==> config.mk <==
export PLATFORM = ihp-sg13g2
export DESIGN_NAME = lc3b_mem_stage_seq
export DESIGN_NICKNAME = d
export VERILOG_FILES = /design/src/rtl/lc3b_mem_stage_seq.sv
export SDC_FILE = /design/constraint.sdc
export NUM_CORES = 1
export LEC_CHECK = 0
export ABC_AREA = 1
export BUFFER_PORTS_ARGS = -buffer_cell sg13g2_buf_2
export CORE_ASPECT_RATIO = 1.4
export CORE_MARGIN = 20
export CORE_UTILIZATION = 50
export CTS_BUF_LIST = sg13g2_buf_8 sg13g2_buf_16
export DETAILED_ROUTE_END_ITERATION = 7
export PLACE_DENSITY = 0.81
export SYNTH_ARGS = -nofsm -noshare
export SYNTH_HDL_FRONTEND = slang
export SYNTH_SLANG_ARGS = --single-unit
==> constraint.sdc <==
create_clock -name clk -period 1.4 [get_ports clk]
set_input_delay 0.21 -clock clk [delete_from_list [all_inputs] [get_ports clk]]
set_output_delay 0.21 -clock clk [all_outputs]
set_load 0.05 [all_outputs]
==> src/rtl/lc3b_mem_stage_seq.sv <==
// rtl/lc3b_mem_stage_seq.sv - ME-stage memory sequencer: direct/indirect loads and stores
// with a posted store buffer that drains to the dcache when the port is idle.
module lc3b_mem_stage_seq #(
    parameter int ADDR_W   = 16,
    parameter int DATA_W   = 16,
    parameter int BE_W     = 2,
    parameter int SB_DEPTH = 4
) (
    input  logic                        clk,
    input  logic                        rst_n,
    input  logic                        req_valid,
    input  logic [1:0]                  req_kind,
    input  logic [ADDR_W-1:0]           req_addr,
    input  logic [DATA_W-1:0]           req_wdata,
    input  logic [BE_W-1:0]             req_be,
    input  logic                        advance,
    input  logic                        drain_req,
    output logic                        stall,
    output logic                        resp_valid,
    output logic [DATA_W-1:0]           resp_rdata,
    output logic                        dc_req,
    output logic                        dc_we,
    output logic [ADDR_W-1:0]           dc_addr,
    output logic [DATA_W-1:0]           dc_wdata,
    output logic [BE_W-1:0]             dc_be,
    input  logic                        dc_resp,
    input  logic [DATA_W-1:0]           dc_rdata,
    output logic [$clog2(SB_DEPTH):0]   sb_count,
    output logic                        sb_full,
    output logic                        sb_empty
);
    localparam int PTR_W = $clog2(SB_DEPTH);
    localparam logic [1:0] K_LD = 2'b00, K_ST = 2'b01, K_LDI = 2'b10, K_STI = 2'b11;

    typedef enum logic [2:0] {IDLE, RD1, RD2, WR, DONE} state_t;

    state_t              state;
    logic [ADDR_W-1:0]   sb_addr [SB_DEPTH];
    logic [DATA_W-1:0]   sb_data [SB_DEPTH];
    logic [BE_W-1:0]     sb_be   [SB_DEPTH];
    logic [SB_DEPTH-1:0] sb_valid;
    logic [PTR_W-1:0]    head, tail;
    logic [ADDR_W-1:0]   ptr;
    logic                ptr_ok, op_done;
    logic [DATA_W-1:0]   rdata_q;

    logic [BE_W-1:0]     issue_be;
    logic                hz_req, hz_ptr, rd_go, st_try, push, pop, ld_fin, fin, done_n;
    logic [ADDR_W-1:0]   st_addr;

    assign sb_full  = (sb_count == (PTR_W+1)'(SB_DEPTH));
    assign sb_empty = (sb_count == '0);

    // Pointer reads fetch a full word, so they hazard against any byte of it.
    assign issue_be = (req_kind == K_LD) ? req_be : '1;

    always_comb begin
        hz_req = 1'b0;
        hz_ptr = 1'b0;
        for (int i = 0; i < SB_DEPTH; i++) begin
            if (sb_valid[i] && sb_addr[i][ADDR_W-1:1] == req_addr[ADDR_W-1:1]
                && (sb_be[i] & issue_be) != '0)
                hz_req = 1'b1;
            if (sb_valid[i] && sb_addr[i][ADDR_W-1:1] == ptr[ADDR_W-1:1]
                && (sb_be[i] & req_be) != '0)
                hz_ptr = 1'b1;
        end
    end

    assign rd_go  = req_valid && !op_done && !ptr_ok && req_kind != K_ST
                    && !hz_req && !(drain_req && !sb_empty);
    assign st_try = req_valid && !op_done &&
                    (((state == IDLE || state == WR) &&
                      (req_kind == K_ST || (req_kind == K_STI && ptr_ok))) ||
                     (state == RD1 && dc_resp && req_kind == K_STI));
    assign pop     = (state == WR) && dc_resp;
    assign push    = st_try && (!sb_full || pop);
    assign st_addr = (state == RD1) ? ADDR_W'(dc_rdata) :
                     (req_kind == K_STI) ? ptr : req_addr;
    assign ld_fin  = dc_resp && ((state == RD1 && req_kind == K_LD) || (state == RD2 && dc_req));
    assign fin     = push || ld_fin;
    assign done_n  = !advance && (op_done || fin);

    assign resp_valid = op_done || fin;
    assign resp_rdata = ld_fin ? dc_rdata : rdata_q;
    assign stall      = req_valid && !resp_valid;

    // Entry payload needs no reset; validity is tracked by sb_valid.
    always_ff @(posedge clk) begin
        if (push) begin
            sb_addr[tail] <= st_addr;
            sb_data[tail] <= req_wdata;
            sb_be[tail]   <= req_be;
        end
    end

    always_ff @(posedge clk or negedge rst_n) begin
        if (!rst_n) begin
            state    <= IDLE;
            dc_req   <= 1'b0;
            dc_we    <= 1'b0;
            dc_addr  <= '0;
            dc_wdata <= '0;
            dc_be    <= '0;
            head     <= '0;
            tail     <= '0;
            sb_count <= '0;
            sb_valid <= '0;
            ptr      <= '0;
            ptr_ok   <= 1'b0;
            op_done  <= 1'b0;
            rdata_q  <= '0;
        end else begin
            op_done <= done_n;
            if (ld_fin)
                rdata_q <= dc_rdata;
            // Pop before push so a full-buffer swap on the same slot stays valid.
            if (pop) begin
                sb_valid[head] <= 1'b0;
                head <= head + 1'b1;
            end
            if (push) begin
                sb_valid[tail] <= 1'b1;
                tail <= tail + 1'b1;
            end
            if (push && !pop)
                sb_count <= sb_count + 1'b1;
            else if (pop && !push)
                sb_count <= sb_count - 1'b1;

            if (fin)
                ptr_ok <= 1'b0;
            else if (state == RD1 && dc_resp && req_kind[1]) begin
                ptr    <= ADDR_W'(dc_rdata);
                ptr_ok <= 1'b1;
            end

            case (state)
                IDLE, DONE: begin
                    if (rd_go) begin
                        state    <= RD1;
                        dc_req   <= 1'b1;
                        dc_we    <= 1'b0;
                        dc_addr  <= req_addr;
                        dc_wdata <= '0;
                        dc_be    <= issue_be;
                    end else if (!sb_empty) begin
                        state    <= WR;
                        dc_req   <= 1'b1;
                        dc_we    <= 1'b1;
                        dc_addr  <= sb_addr[head];
                        dc_wdata <= sb_data[head];
                        dc_be    <= sb_be[head];
                    end else begin
                        state <= done_n ? DONE : IDLE;
                    end
                end
                RD1: begin
                    if (dc_resp) begin
                        dc_req <= 1'b0;
                        if (req_kind == K_LDI)
                            state <= RD2;
                        else
                            state <= done_n ? DONE : IDLE;
                    end
                end
                RD2: begin
                    if (!dc_req) begin
                        // A hazard on the pointer target is resolved by draining the head.
                        if (!hz_ptr) begin
                            dc_req   <= 1'b1;
                            dc_we    <= 1'b0;
                            dc_addr  <= ptr;
                            dc_wdata <= '0;
                            dc_be    <= req_be;
                        end else begin
                            state    <= WR;
                            dc_req   <= 1'b1;
                            dc_we    <= 1'b1;
                            dc_addr  <= sb_addr[head];
                            dc_wdata <= sb_data[head];
                            dc_be    <= sb_be[head];
                        end
                    end else if (dc_resp) begin
                        dc_req <= 1'b0;
                        state  <= done_n ? DONE : IDLE;
                    end
                end
                WR: begin
                    if (dc_resp) begin
                        dc_req <= 1'b0;
                        dc_we  <= 1'b0;
                        if (ptr_ok && req_valid && req_kind == K_LDI)
                            state <= RD2;
                        else
                            state <= done_n ? DONE : IDLE;
                    end
                end
                default: state <= IDLE;
            endcase
        end
    end
endmodule

==> results of run 1 <==
-- repair_timing --
action	in CTS	in global routing
setup buffers	115	39
hold buffers	0	1
gates resized for setup	401	219
hold endpoints to repair	0	1
setup endpoints to repair	210	229
pin swaps	71	59
-- layout make-up --
type | count | share of cell area
multi-input combinational | 1143 | 0.325
sequential | 220 | 0.308
timing repair buffer | 734 | 0.277
clock buffer | 33 | 0.0394
tie | 136 | 0.0280
inverter | 130 | 0.0226
clock inverter | 1 | 0.000309
-- power by group --
group,switching (mW),internal (mW)
clock,1.99,3.16
sequential,1.78,12.6
combinational,11.1,8.23
-- through the flow --
stage                     total power, mW  utilization  setup TNS [ps]
after CTS                            35.5        0.736          -31310
after global placement               27.4        0.629          -30890
after global routing                 40.0        0.774          -98570
final                                38.9        0.774          -90390
after detailed placement             27.9        0.630          -41780
after floorplan                      22.1            -           -5130
-- synth_stat cells --
cell	count
sg13g2_a21o_1	2
sg13g2_a21oi_1	98
sg13g2_a221oi_1	1
sg13g2_a22oi_1	87
sg13g2_and2_1	2
sg13g2_and2_2	1
sg13g2_buf_1	26
sg13g2_buf_2	19
sg13g2_buf_4	31
sg13g2_buf_8	36
sg13g2_dfrbpq_1	220
sg13g2_inv_1	119
sg13g2_inv_2	9
sg13g2_inv_4	1
sg13g2_inv_8	1
sg13g2_mux2_1	27
sg13g2_nand2_1	375
sg13g2_nand2_2	8
sg13g2_nand2b_1	11
sg13g2_nand3_1	88
sg13g2_nand3b_1	4
sg13g2_nand4_1	4
sg13g2_nor2_1	174
sg13g2_nor2_2	7
sg13g2_nor2b_1	54
sg13g2_nor3_1	22
sg13g2_nor3_2	3
sg13g2_nor4_1	4
sg13g2_o21ai_1	110
sg13g2_tiehi	1
sg13g2_xnor2_1	38
sg13g2_xor2_1	23
-- layout by cell type (no fill, tap or decap), types with 4 or more instances in the layout --
cell type        count
sg13g2_tiehi       136
sg13g2_nor3_2       10
sg13g2_nand4_1       4
sg13g2_a22oi_1      87
sg13g2_buf_1       389
sg13g2_nor2_2       90
sg13g2_nand2_1     242
sg13g2_nor2_1       91
sg13g2_dfrbpq_2     33
sg13g2_buf_16       98
sg13g2_nand3b_1      4
sg13g2_inv_1       102
sg13g2_nor2b_2      22
sg13g2_a21oi_1      43
sg13g2_xor2_1       23
sg13g2_nand2_2     141
sg13g2_xnor2_1      38
sg13g2_inv_4         5
sg13g2_nand2b_1     11
sg13g2_mux2_1       27
sg13g2_nor3_1       15
sg13g2_buf_4        21
sg13g2_a21oi_2      55
sg13g2_dfrbpq_1    187
sg13g2_nor2b_1      32
sg13g2_buf_8        84
sg13g2_nand3_1      88
sg13g2_buf_2       174
sg13g2_o21ai_1     110
sg13g2_inv_2        22
-- registers in the layout, indices dropped and copies added (netlist names), 2 cells and up --
| register | flops |
|---|---|
| sb_addr | 64 |
| sb_data | 64 |
| dc_addr | 16 |
| dc_wdata | 16 |
| ptr | 16 |
| rdata_q | 16 |
| sb_be | 8 |
| sb_valid | 4 |
| sb_count | 3 |
| state | 3 |
| dc_be | 2 |
| head | 2 |
| tail | 2 |
-- worst register-to-register path, stage delays in order, from the launching register on --
cell and delay (ps):
sg13g2_dfrbpq_2 200, sg13g2_buf_1 80, sg13g2_nor2_2 70, sg13g2_nand2_2 90, sg13g2_inv_2 60, sg13g2_a21oi_2 40, sg13g2_o21ai_1 110, sg13g2_and2_2 150
sg13g2_nand2_2 100, sg13g2_buf_8 100, sg13g2_buf_16 80, sg13g2_buf_16 80, sg13g2_inv_8 20, sg13g2_nand3_1 150, sg13g2_buf_8 150, sg13g2_buf_16 90
sg13g2_buf_16 70, sg13g2_o21ai_1 170
-- how the worst max path moves through the flow --
stage          slack (ps)  cells past startpoint        start              to
3_5_place_dp         -420                     15  req_kind[1]  sb_addr[1][12]
2_1_floorplan        -120                     14  sb_count[1]     dc_wdata[0]
4_1_cts              -290                     13     state[2]  resp_rdata[10]
6_report             -580                     17     state[2]   sb_data[0][2]
5_1_grt              -570                     17     state[2]   sb_data[0][2]
3_3_place_gp         -360                     15  req_kind[1]      dc_addr[4]
-- layer usage --
layer | global-route usage | share of wire
Metal5 | 0 | 0.0097
Metal4 | 0.0583 | 0.22
Metal3 | 0.185 | 0.33
Metal2 | 0.385 | 0.44
-- cells by family after synthesis --
| group | Yosys count | share of synthesized area |
|---|---|---|
| xor gates and xnor gates | 61 | 0.0379 |
| other | 1 | 0.000310 |
| and+or+nand+nor | 757 | 0.254 |
| DFF | 220 | 0.461 |
| AOI/OAI and AO/OA | 298 | 0.123 |
| buffers and inverters | 242 | 0.103 |
| muxes | 27 | 0.0209 |
==> results.ini, run 1 <==
[power]
vdd_drop_max_uv = 28000
p_leak_nw = 1060
power_density_nw_per_um2 = 1110

[layout]
register_area_um2 = 10800
antenna-diode-count = 0
layout.cell_area.non_filler_um2 = 35200
final_layout_size_suffix_gt1_frac = 0.317
nFillCells = 1520
multiInputGateArea_um2 = 11400
finalNonFillerCells = 2397
syn2layout_area_growth_pct = 50.6
design.final.nets = 2456

[floorplanning]
die_area_um2 = 65900
num_tap_cells = 0
chipHeight_um = 296
floorplan.io_pins = 117
floorplan.initialDensity = 0.514
dieWidth_um = 223
core.rowCount = 66
area_of_the_placeable_core_um2 = 45500

[detailed_routing]
routedWlPerCell_um = 36.8
via_count = 16700
viasPerCell = 6.96
metal2Wirelength_um = 38600
postRouteWirelength_um = 88100
final_antenna_net_count = 0
drc = 0
drt_iter0_markers = 2159
detailroute.wirelength.metal3_um = 28900
iteration_count_of_the_initial_detailed_routing_pass = 8
route.metal4.wl_um = 19700

[cts]
cts-root-buf = sg13g2_buf_8
clk_slew_on_worst_s_h_paths_ps = 30
clock_sink_count = 220
cts.htree.levels = 2
cts_tree = built
cts_inserted_buffers = 33
clkLatencyLatePin_ps = 320
clock_tree.buffer_depth = 3

[worst_setup_path]
critical_path.reg2reg.endpoint = sb_data[0][2]
reg2reg_depth = 17
worstPathCellList = buf_1 -> nor2_2 -> nand2_2 -> inv_2 -> a21oi_2 -> o21ai_1 -> and2_2 -> nand2_2 -> buf_8 -> buf_16 -> buf_16 -> inv_8 -> nand3_1 -> buf_8 -> buf_16 -> buf_16 -> o21ai_1
setup_slack_of_the_worst_register_to_register_path_ps = -580
start_kind = flip-flop
rr_startpoint = state[2]
critical-path-top-delay-family = buffers and inverters
critPathCaptureType = flip-flop
cp_slowest_cell = sg13g2_dfrbpq_2
cp_slowest_stage_delay_ps = 200
setup.worst_path.class = reg -> reg
cp_max_fo = 4
timing.critical_path.buf_inv = 9
data_required_time_at_the_worst_endpoint_ps = 1550
worstPathArrival_ps = 2120
worst_path_most_repeated_cell = sg13g2_buf_16

[logic_synthesis]
netlist.area_leader.share = 0.461
synthesis.area_um2 = 23400
syn_avg_cell_area_um2 = 14.6
synth_area_leaders = sg13g2_dfrbpq_1 46%, sg13g2_nand2_1 12%, sg13g2_nor2_1 5.4%
post_synthesis_register_bit_count = 220
proportion_of_synthesized_chip_area_in_sequential_cells = 0.461
ys.warnings.count = 1
ys_types = 32
synth_largest_area_cell = sg13g2_dfrbpq_1
postSynthCellCount = 1606

[place]
placement.cell_area_um2 = 28600
port-buffer-count = 116
dp_worst_setup_slack_ps = -423
place.detailed.hpwl_um = 52600
gp_congestion = 0.617
post-place-cells = 2251

[timing]
worst_hold_slack_after_final_layout_ps = 120
post-route-period-util = 1.41
worst_slack_ps = -579
fmax_ghz = 0.505
final_hold_viol_count = 0
worstMarginPinSlew_ps = 311
fin_crit_period_ps = 1980
slew_viol_final = 0
skew_ps = 12.9
fanout_violations = 0
setup-violations-final = 224
timing.slew.headroom = 0.876
unrepaired_setup_endpoints_after_global_routing = true

[grt]
maximum_number_of_pins_on_one_net_before_global_route_repair = 9
number_of_antenna_violations_at_the_first_check_in_global_routing = 0
groute.usage.overall = 0.151
global_route_wire_length_before_repair_um = 112000
via_count_of_the_first_global_routing_pass = 14400
grt-ovfl-total = 0

[hold_path]
hold_path_class = in -> reg
holdPathEnd = ptr[0]
hold_path_startpoint = dc_rdata[0]
worst_hold_path.num_cells = 3

[flow_run]
drv_cap = 0

[run_status]
violations_in_the_final_reports = negative setup slack
run_status = finished, violations left

(Power assumes the default switching activity.)
==> run 2, diff against run 1 <==
CORE_ASPECT_RATIO = 1.75   (was 1.4)
==> run 2 against run 1 <==
  * Global-route usage decreased by 0.43 points
  * The flow still finishes with violations (negative setup slack)
  * Highest routed layer unchanged
  * First-iteration DRC count decreased by 12%
  * Clock power increased by 5.6%
==> results.ini, run 2 (synthesis results as in run 1) <==
[power]
vdd_drop_max_uv = 23800  ; -15%
power_density_nw_per_um2 = 1110  ; +0.69%
p_leak_nw = 1090  ; +2.3%

[floorplanning]
dieWidth_um = 203  ; -8.7%
floorplan.io_pins = 117  ; unchanged
area_of_the_placeable_core_um2 = 45700  ; +0.32%
die_area_um2 = 66400  ; +0.66%
floorplan.initialDensity = 0.512  ; -0.00163
chipHeight_um = 326  ; +10%
core.rowCount = 74  ; +12%
num_tap_cells = 0  ; unchanged

[layout]
final_layout_size_suffix_gt1_frac = 0.321  ; +0.00368
reg_top3 = sb_addr x64, sb_data x64
most_common_cell_after_layout_fill_and_taps_aside = sg13g2_buf_1
layout.cell_area.non_filler_um2 = 34900  ; -0.76%
syn2layout_area_growth_pct = 49.4
nFillCells = 1551  ; +2.0%
final_cell_mix = 364 x sg13g2_buf_1, 240 x sg13g2_nand2_1, 186 x sg13g2_dfrbpq_1
design.final.nets = 2413  ; -1.8%
antenna-diode-count = 0  ; unchanged

[cts]
cts.htree.levels = 2  ; unchanged
cts_inserted_buffers = 33  ; unchanged
clkLatencyLatePin_ps = 260  ; -60 ps
cts_tree = built
clk_slew_on_worst_s_h_paths_ps = 30  ; about the same
cts.hold.buffers_added = 0  ; unchanged
clock_sink_count = 220  ; unchanged
cts-root-buf = sg13g2_buf_16
clock_tree.buffer_depth = 3  ; unchanged

[timing]
setup-violations-final = 221  ; -1.3%
timing.slew.headroom = 0.877  ; +0.00141
worst_slack_ps = -428  ; +151 ps
worstMarginPinSlew_ps = 308  ; -3.53 ps
slew_viol_final = 0  ; unchanged
unrepaired_setup_endpoints_after_global_routing = true
post-route-period-util = 1.31  ; -0.108
fin_crit_period_ps = 1830  ; -151 ps
timing.setup.tns_ps = -67980  ; +22410 ps
fanout_violations = 0  ; unchanged
final_hold_viol_count = 0  ; unchanged
fmax_ghz = 0.547  ; +8.3%
skew_ps = 14.7  ; +1.77 ps

[worst_setup_path]
rr_startpoint = state[1]
cp_max_fo = 8  ; +4
setup_slack_of_the_worst_register_to_register_path_ps = -430  ; +150 ps
worstPathArrival_ps = 1950  ; -170 ps
worst_path_most_repeated_cell = sg13g2_nand2_2
cp_slowest_stage_delay_ps = 220  ; +20 ps
data_required_time_at_the_worst_endpoint_ps = 1520  ; -30 ps
critPathCaptureType = flip-flop
worstPathCellList = inv_4 -> buf_1 -> nand2_2 -> inv_2 -> a21oi_2 -> o21ai_1 -> and2_2 -> nand2_2 -> buf_2 -> nand2_2 -> inv_2 -> nand4_1 -> buf_8 -> buf_16 -> buf_16 -> buf_8 -> nand2_2 -> o21ai_1
start_kind = flip-flop
setup.worst_path.class = reg -> reg
critical_path.reg2reg.endpoint = ptr[12]
cp_slowest_cell = sg13g2_dfrbpq_2
reg2reg_depth = 18  ; +1

[place]
dp_worst_setup_slack_ps = -362  ; +60.4 ps
place.detailed.hpwl_um = 55700  ; +5.9%
gp_congestion = 0.666  ; +8.0%
port-buffer-count = 116  ; unchanged
placement.cell_area_um2 = 28500  ; -0.59%

[grt]
number_of_antenna_violations_at_the_first_check_in_global_routing = 0  ; unchanged
global_route_wire_length_before_repair_um = 108000  ; -3.0%
via_count_of_the_first_global_routing_pass = 13900  ; -3.2%
grt-ovfl-total = 0  ; unchanged
groute.usage.overall = 0.147  ; -0.00434
maximum_number_of_pins_on_one_net_before_global_route_repair = 9  ; unchanged

[detailed_routing]
drc = 0  ; unchanged
routedWlPerCell_um = 36.9  ; +0.46%
via_count = 16100  ; -3.4%
postRouteWirelength_um = 86900  ; -1.3%
drt_iter0_markers = 1907  ; -12%
final_antenna_net_count = 0  ; unchanged
viasPerCell = 6.85  ; -1.7%
iteration_count_of_the_initial_detailed_routing_pass = 5  ; -3

[run_status]
run_status = finished, violations left
violations_in_the_final_reports = negative setup slack

[hold_path]
hold_path_class = in -> reg
holdPathEnd = op_done
hold_path_startpoint = advance
worst_hold_path.num_cells = 2  ; -1

[flow_run]
drv_cap = 0  ; unchanged

[run 2: worst max-delay path by stage]
| stage | slack [ps] | startpoint | depth (start not counted) | end |
|---|---|---|---|---|
| 4_1_cts | -240 | state[0] | 9 | resp_rdata[10] |
| 3_3_place_gp | -340 | req_be[1] | 17 | dc_addr[1] |
| 6_report | -430 | state[1] | 18 | ptr[12] |
| 5_1_grt | -510 | state[1] | 12 | resp_rdata[10] |
| 2_1_floorplan | -120 | sb_count[1] | 14 | dc_wdata[0] |
| 3_5_place_dp | -360 | req_addr[9] | 16 | dc_addr[14] |
[run 2: worst max-delay path: cells and delay by family (launching register included)]
family	cells	cell delay (ps)
buffers and inverters	9	690
and+or+nand+nor	6	530
AOI/OAI and AO/OA	3	250
DFF	1	220
[run 2: area by class of cell]
cell class / instances / area, um2 / area share
inverters: 130 / 827 / 0.0237
repair buffers: 691 / 9330 / 0.267
clock buffers: 33 / 1500 / 0.0428
clock inverters: 1 / 10.9 / 0.000311
flip-flops and latches: 220 / 10800 / 0.310
tie cells: 136 / 987 / 0.0282
multi-input cells: 1143 / 11500 / 0.328
[run 2: metal layers]
metal / track usage / routed length [um]
Metal5: 0 / 347
Metal4: 0.0711 / 20400
Metal3: 0.163 / 27300
Metal2: 0.387 / 38900
[run 2: metrics by stage]
stage / hold slack [ps] / utilization / cells / power [mW]
finish: 98.8 / 0.766 / 2354 / 38.9
CTS: 72.6 / 0.726 / 2324 / 35.6
global placement: 278 / 0.624 / 2222 / 27.7
floorplan: 268 / - / 1741 / 22.1
detailed placement: 282 / 0.624 / 2223 / 28.2
global route: 51.3 / 0.766 / 2354 / 40.0
[run 2: report_power, final]
group	switching, mW	internal, mW
Clock	2.00	3.44
Sequential	1.85	12.6
Combinational	10.9	8.06
Total	14.8	24.1
[run 2: timing repair]
| action | 4_1_cts | 5_1_grt |
|---|---|---|
| endpoints found under the hold margin | 0 | 0 |
| pin swaps | 55 | 91 |
| setup buffers | 76 | 43 |
| setup endpoints to repair | 215 | 221 |
| gates resized for setup | 381 | 244 |
==> run 3, diff against run 2 <==
CAP_MARGIN = 20   (was not set)
clock period = 1.6 ns   (was 1.4 ns; I/O delays follow)
==> run 3 against run 2 <==
  * The run still ends with negative setup slack unresolved
  * Cell area shrank 8.8%
  * First-iteration DRC count fell by 24%
  * Die area stayed put
  * Sequential cell count unchanged
  * Critical path depth is 7 lower
  * Clock skew fell by 8.4 ps
  * Setup slack improved by 250 ps
  * Power shrank 20%
  * Clock power is 14% lower
  * Register-to-register slack gained 250 ps
  * Non-clock buffer count shrank 148
  * Highest routed layer unchanged
==> results.ini, run 3 (synthesis results as in run 1) <==
[run_status]
run_status = finished, violations left
violations_in_the_final_reports = negative setup slack

[power]
power_density_nw_per_um2 = 971  ; -13%
overall_power_of_the_completed_layout_mw = 31.0  ; -20%
vdd_drop_max_uv = 15600  ; -34%
p_leak_nw = 1170  ; +7.3%

[floorplanning]
dieWidth_um = 203  ; unchanged
chipHeight_um = 326  ; unchanged
die_area_um2 = 66400  ; unchanged
num_tap_cells = 0  ; unchanged
area_of_the_placeable_core_um2 = 45700  ; unchanged
core.rowCount = 74  ; unchanged
floorplan.initialDensity = 0.512  ; unchanged
floorplan.io_pins = 117  ; unchanged

[timing]
final_hold_viol_count = 0  ; unchanged
worstMarginPinSlew_ps = 383  ; +75.6 ps
timing.slew.headroom = 0.847  ; -0.0301
slew_viol_final = 0  ; unchanged
fanout_violations = 0  ; unchanged
fmax_ghz = 0.563
worst_slack_ps = -176  ; +252 ps
unrepaired_setup_endpoints_after_global_routing = true
setup-violations-final = 156  ; -29%
post-route-period-util = 1.11
fin_crit_period_ps = 1780
skew_ps = 6.27  ; -8.44 ps

[worst_setup_path]
cp_max_fo = 7  ; -1
critPathCaptureType = output pin
critical_path.reg2reg.endpoint = dc_addr[6]
worstPathCellList = inv_4 -> nor2_2 -> inv_2 -> nor2_2 -> inv_2 -> nor2_2 -> o21ai_1 -> buf_8 -> buf_8 -> o21ai_1 -> buf_4
worstPathArrival_ps = 1540  ; -410 ps
data_required_time_at_the_worst_endpoint_ps = 1360  ; -160 ps
setup_slack_of_the_worst_register_to_register_path_ps = -180  ; +250 ps
start_kind = flip-flop
setup.worst_path.class = reg -> out
cp_slowest_cell = sg13g2_dfrbpq_2
cp_slowest_stage_delay_ps = 220  ; about the same
worst_path_most_repeated_cell = sg13g2_nor2_2
rr_startpoint = sb_be[1][1]
reg2reg_depth = 16  ; -2

[place]
gp_congestion = 0.648  ; -2.7%
dp_worst_setup_slack_ps = -277  ; +85.0 ps
place.detailed.hpwl_um = 53000  ; -4.9%
placement.cell_area_um2 = 27100  ; -4.7%
port-buffer-count = 116  ; unchanged

[grt]
via_count_of_the_first_global_routing_pass = 12600  ; -9.5%
groute.usage.overall = 0.128  ; -0.0189
global_route_wire_length_before_repair_um = 95400  ; -12%
number_of_antenna_violations_at_the_first_check_in_global_routing = 0  ; unchanged
maximum_number_of_pins_on_one_net_before_global_route_repair = 9  ; unchanged
grt-ovfl-total = 0  ; unchanged

[layout]
layout.cell_area.non_filler_um2 = 31900  ; -8.8%
most_common_cell_after_layout_fill_and_taps_aside = sg13g2_nand2_1
design.final.nets = 2265  ; -6.1%
multiInputGateArea_um2 = 11100  ; -3.4%
post-route-util = 0.698  ; -0.0673
reg_top3 = sb_addr x64, sb_data x64
nFillCells = 1958  ; +26%
syn2layout_area_growth_pct = 36.3
register_area_um2 = 10800  ; about the same
final_layout_size_suffix_gt1_frac = 0.267  ; -0.0542
antenna-diode-count = 0  ; unchanged
final_cell_mix = 290 x sg13g2_nand2_1, 275 x sg13g2_buf_1, 191 x sg13g2_dfrbpq_1

[cts]
clkLatencyLatePin_ps = 250  ; about the same
cts_tree = built
cts_inserted_buffers = 33  ; unchanged
clock_sink_count = 220  ; unchanged
cts.htree.levels = 2  ; unchanged
clock_tree.buffer_depth = 3  ; unchanged
cts-root-buf = sg13g2_buf_16
cts.hold.buffers_added = 0  ; unchanged
clk_slew_on_worst_s_h_paths_ps = 30  ; about the same

[detailed_routing]
route.metal4.wl_um = 14700  ; -28%
drt_iter0_markers = 1454  ; -24%
routedWlPerCell_um = 32.6  ; -12%
via_count = 14300  ; -11%
metal2Wirelength_um = 33300  ; -15%
viasPerCell = 6.50  ; -5.1%
detailroute.wirelength.metal3_um = 23900  ; -12%
highest_routed_layer = Metal5
final_antenna_net_count = 0  ; unchanged
drc = 0  ; unchanged
postRouteWirelength_um = 72000  ; -17%
iteration_count_of_the_initial_detailed_routing_pass = 5  ; unchanged

[hold_path]
holdPathEnd = op_done
hold_path_class = in -> reg
hold_path_startpoint = advance
worst_hold_path.num_cells = 2  ; unchanged

[flow_run]
drv_cap = 0  ; unchanged

## run 3: cell count changes in the layout (fill, tap and decap cells not counted), sizes merged
| cell | previous run | this run |
|---|---|---|
| buf | 724 | 576 |
## run 3: area by class of cell
cell class	instances	share of cell area
Clock buffer	33	0.0470
Clock inverter	1	0.000342
Inverter	130	0.0250
Multi-Input combinational cell	1143	0.347
Sequential cell	220	0.340
Tie cell	136	0.0310
Timing Repair Buffer	543	0.210
## run 3: worst max-delay path: cells and delay by family (launching register included)
kind | cells | cell delay (ps)
compound gates | 2 | 270
buf+inv | 6 | 560
flops | 1 | 220
simple gates | 3 | 230
## run 3: through the flow
stage	instances	setup TNS (ps)	hold slack, ps
floorplan	1741	0	268
global placement	2083	-7250	278
detailed placement	2083	-9880	283
CTS	2152	-820	111
global route	2206	-22020	126
finish	2206	-9990	160
## run 3: repair_timing
action                                  4_1_cts  5_1_grt
gates resized for setup                      97      331
endpoints found under the setup margin       68      190
setup buffers                                35       61
pin swaps                                    34       89
## run 3: worst max path at each step
| stage | cells after the start | startpoint | to |
|---|---|---|---|
| after floorplan | 8 | sb_count[2] | stall |
| after global placement | 19 | req_addr[10] | dc_addr[4] |
| after detailed placement | 17 | req_be[1] | dc_addr[8] |
| after CTS | 9 | state[0] | resp_rdata[14] |
| after global routing | 11 | state[1] | resp_rdata[9] |
| final | 11 | state[1] | resp_rdata[9] |
## run 3: per-layer routing
layer | global-route usage | vias to the layer above
Metal4 | 0.0493 | 26
Metal1 | - | 6467
Metal2 | 0.338 | 6573
Metal5 | 0 | -
Metal3 | 0.151 | 1269
## run 3: power breakdown
| group | internal (mW) | switching [mW] | total (mW) |
|---|---|---|---|
| Combinational | 5.60 | 8.14 | 13.7 |
| Sequential | 11.0 | 1.50 | 12.5 |
| Clock | 3.01 | 1.65 | 4.66 |
| Total | 19.7 | 11.3 | 31.0 |
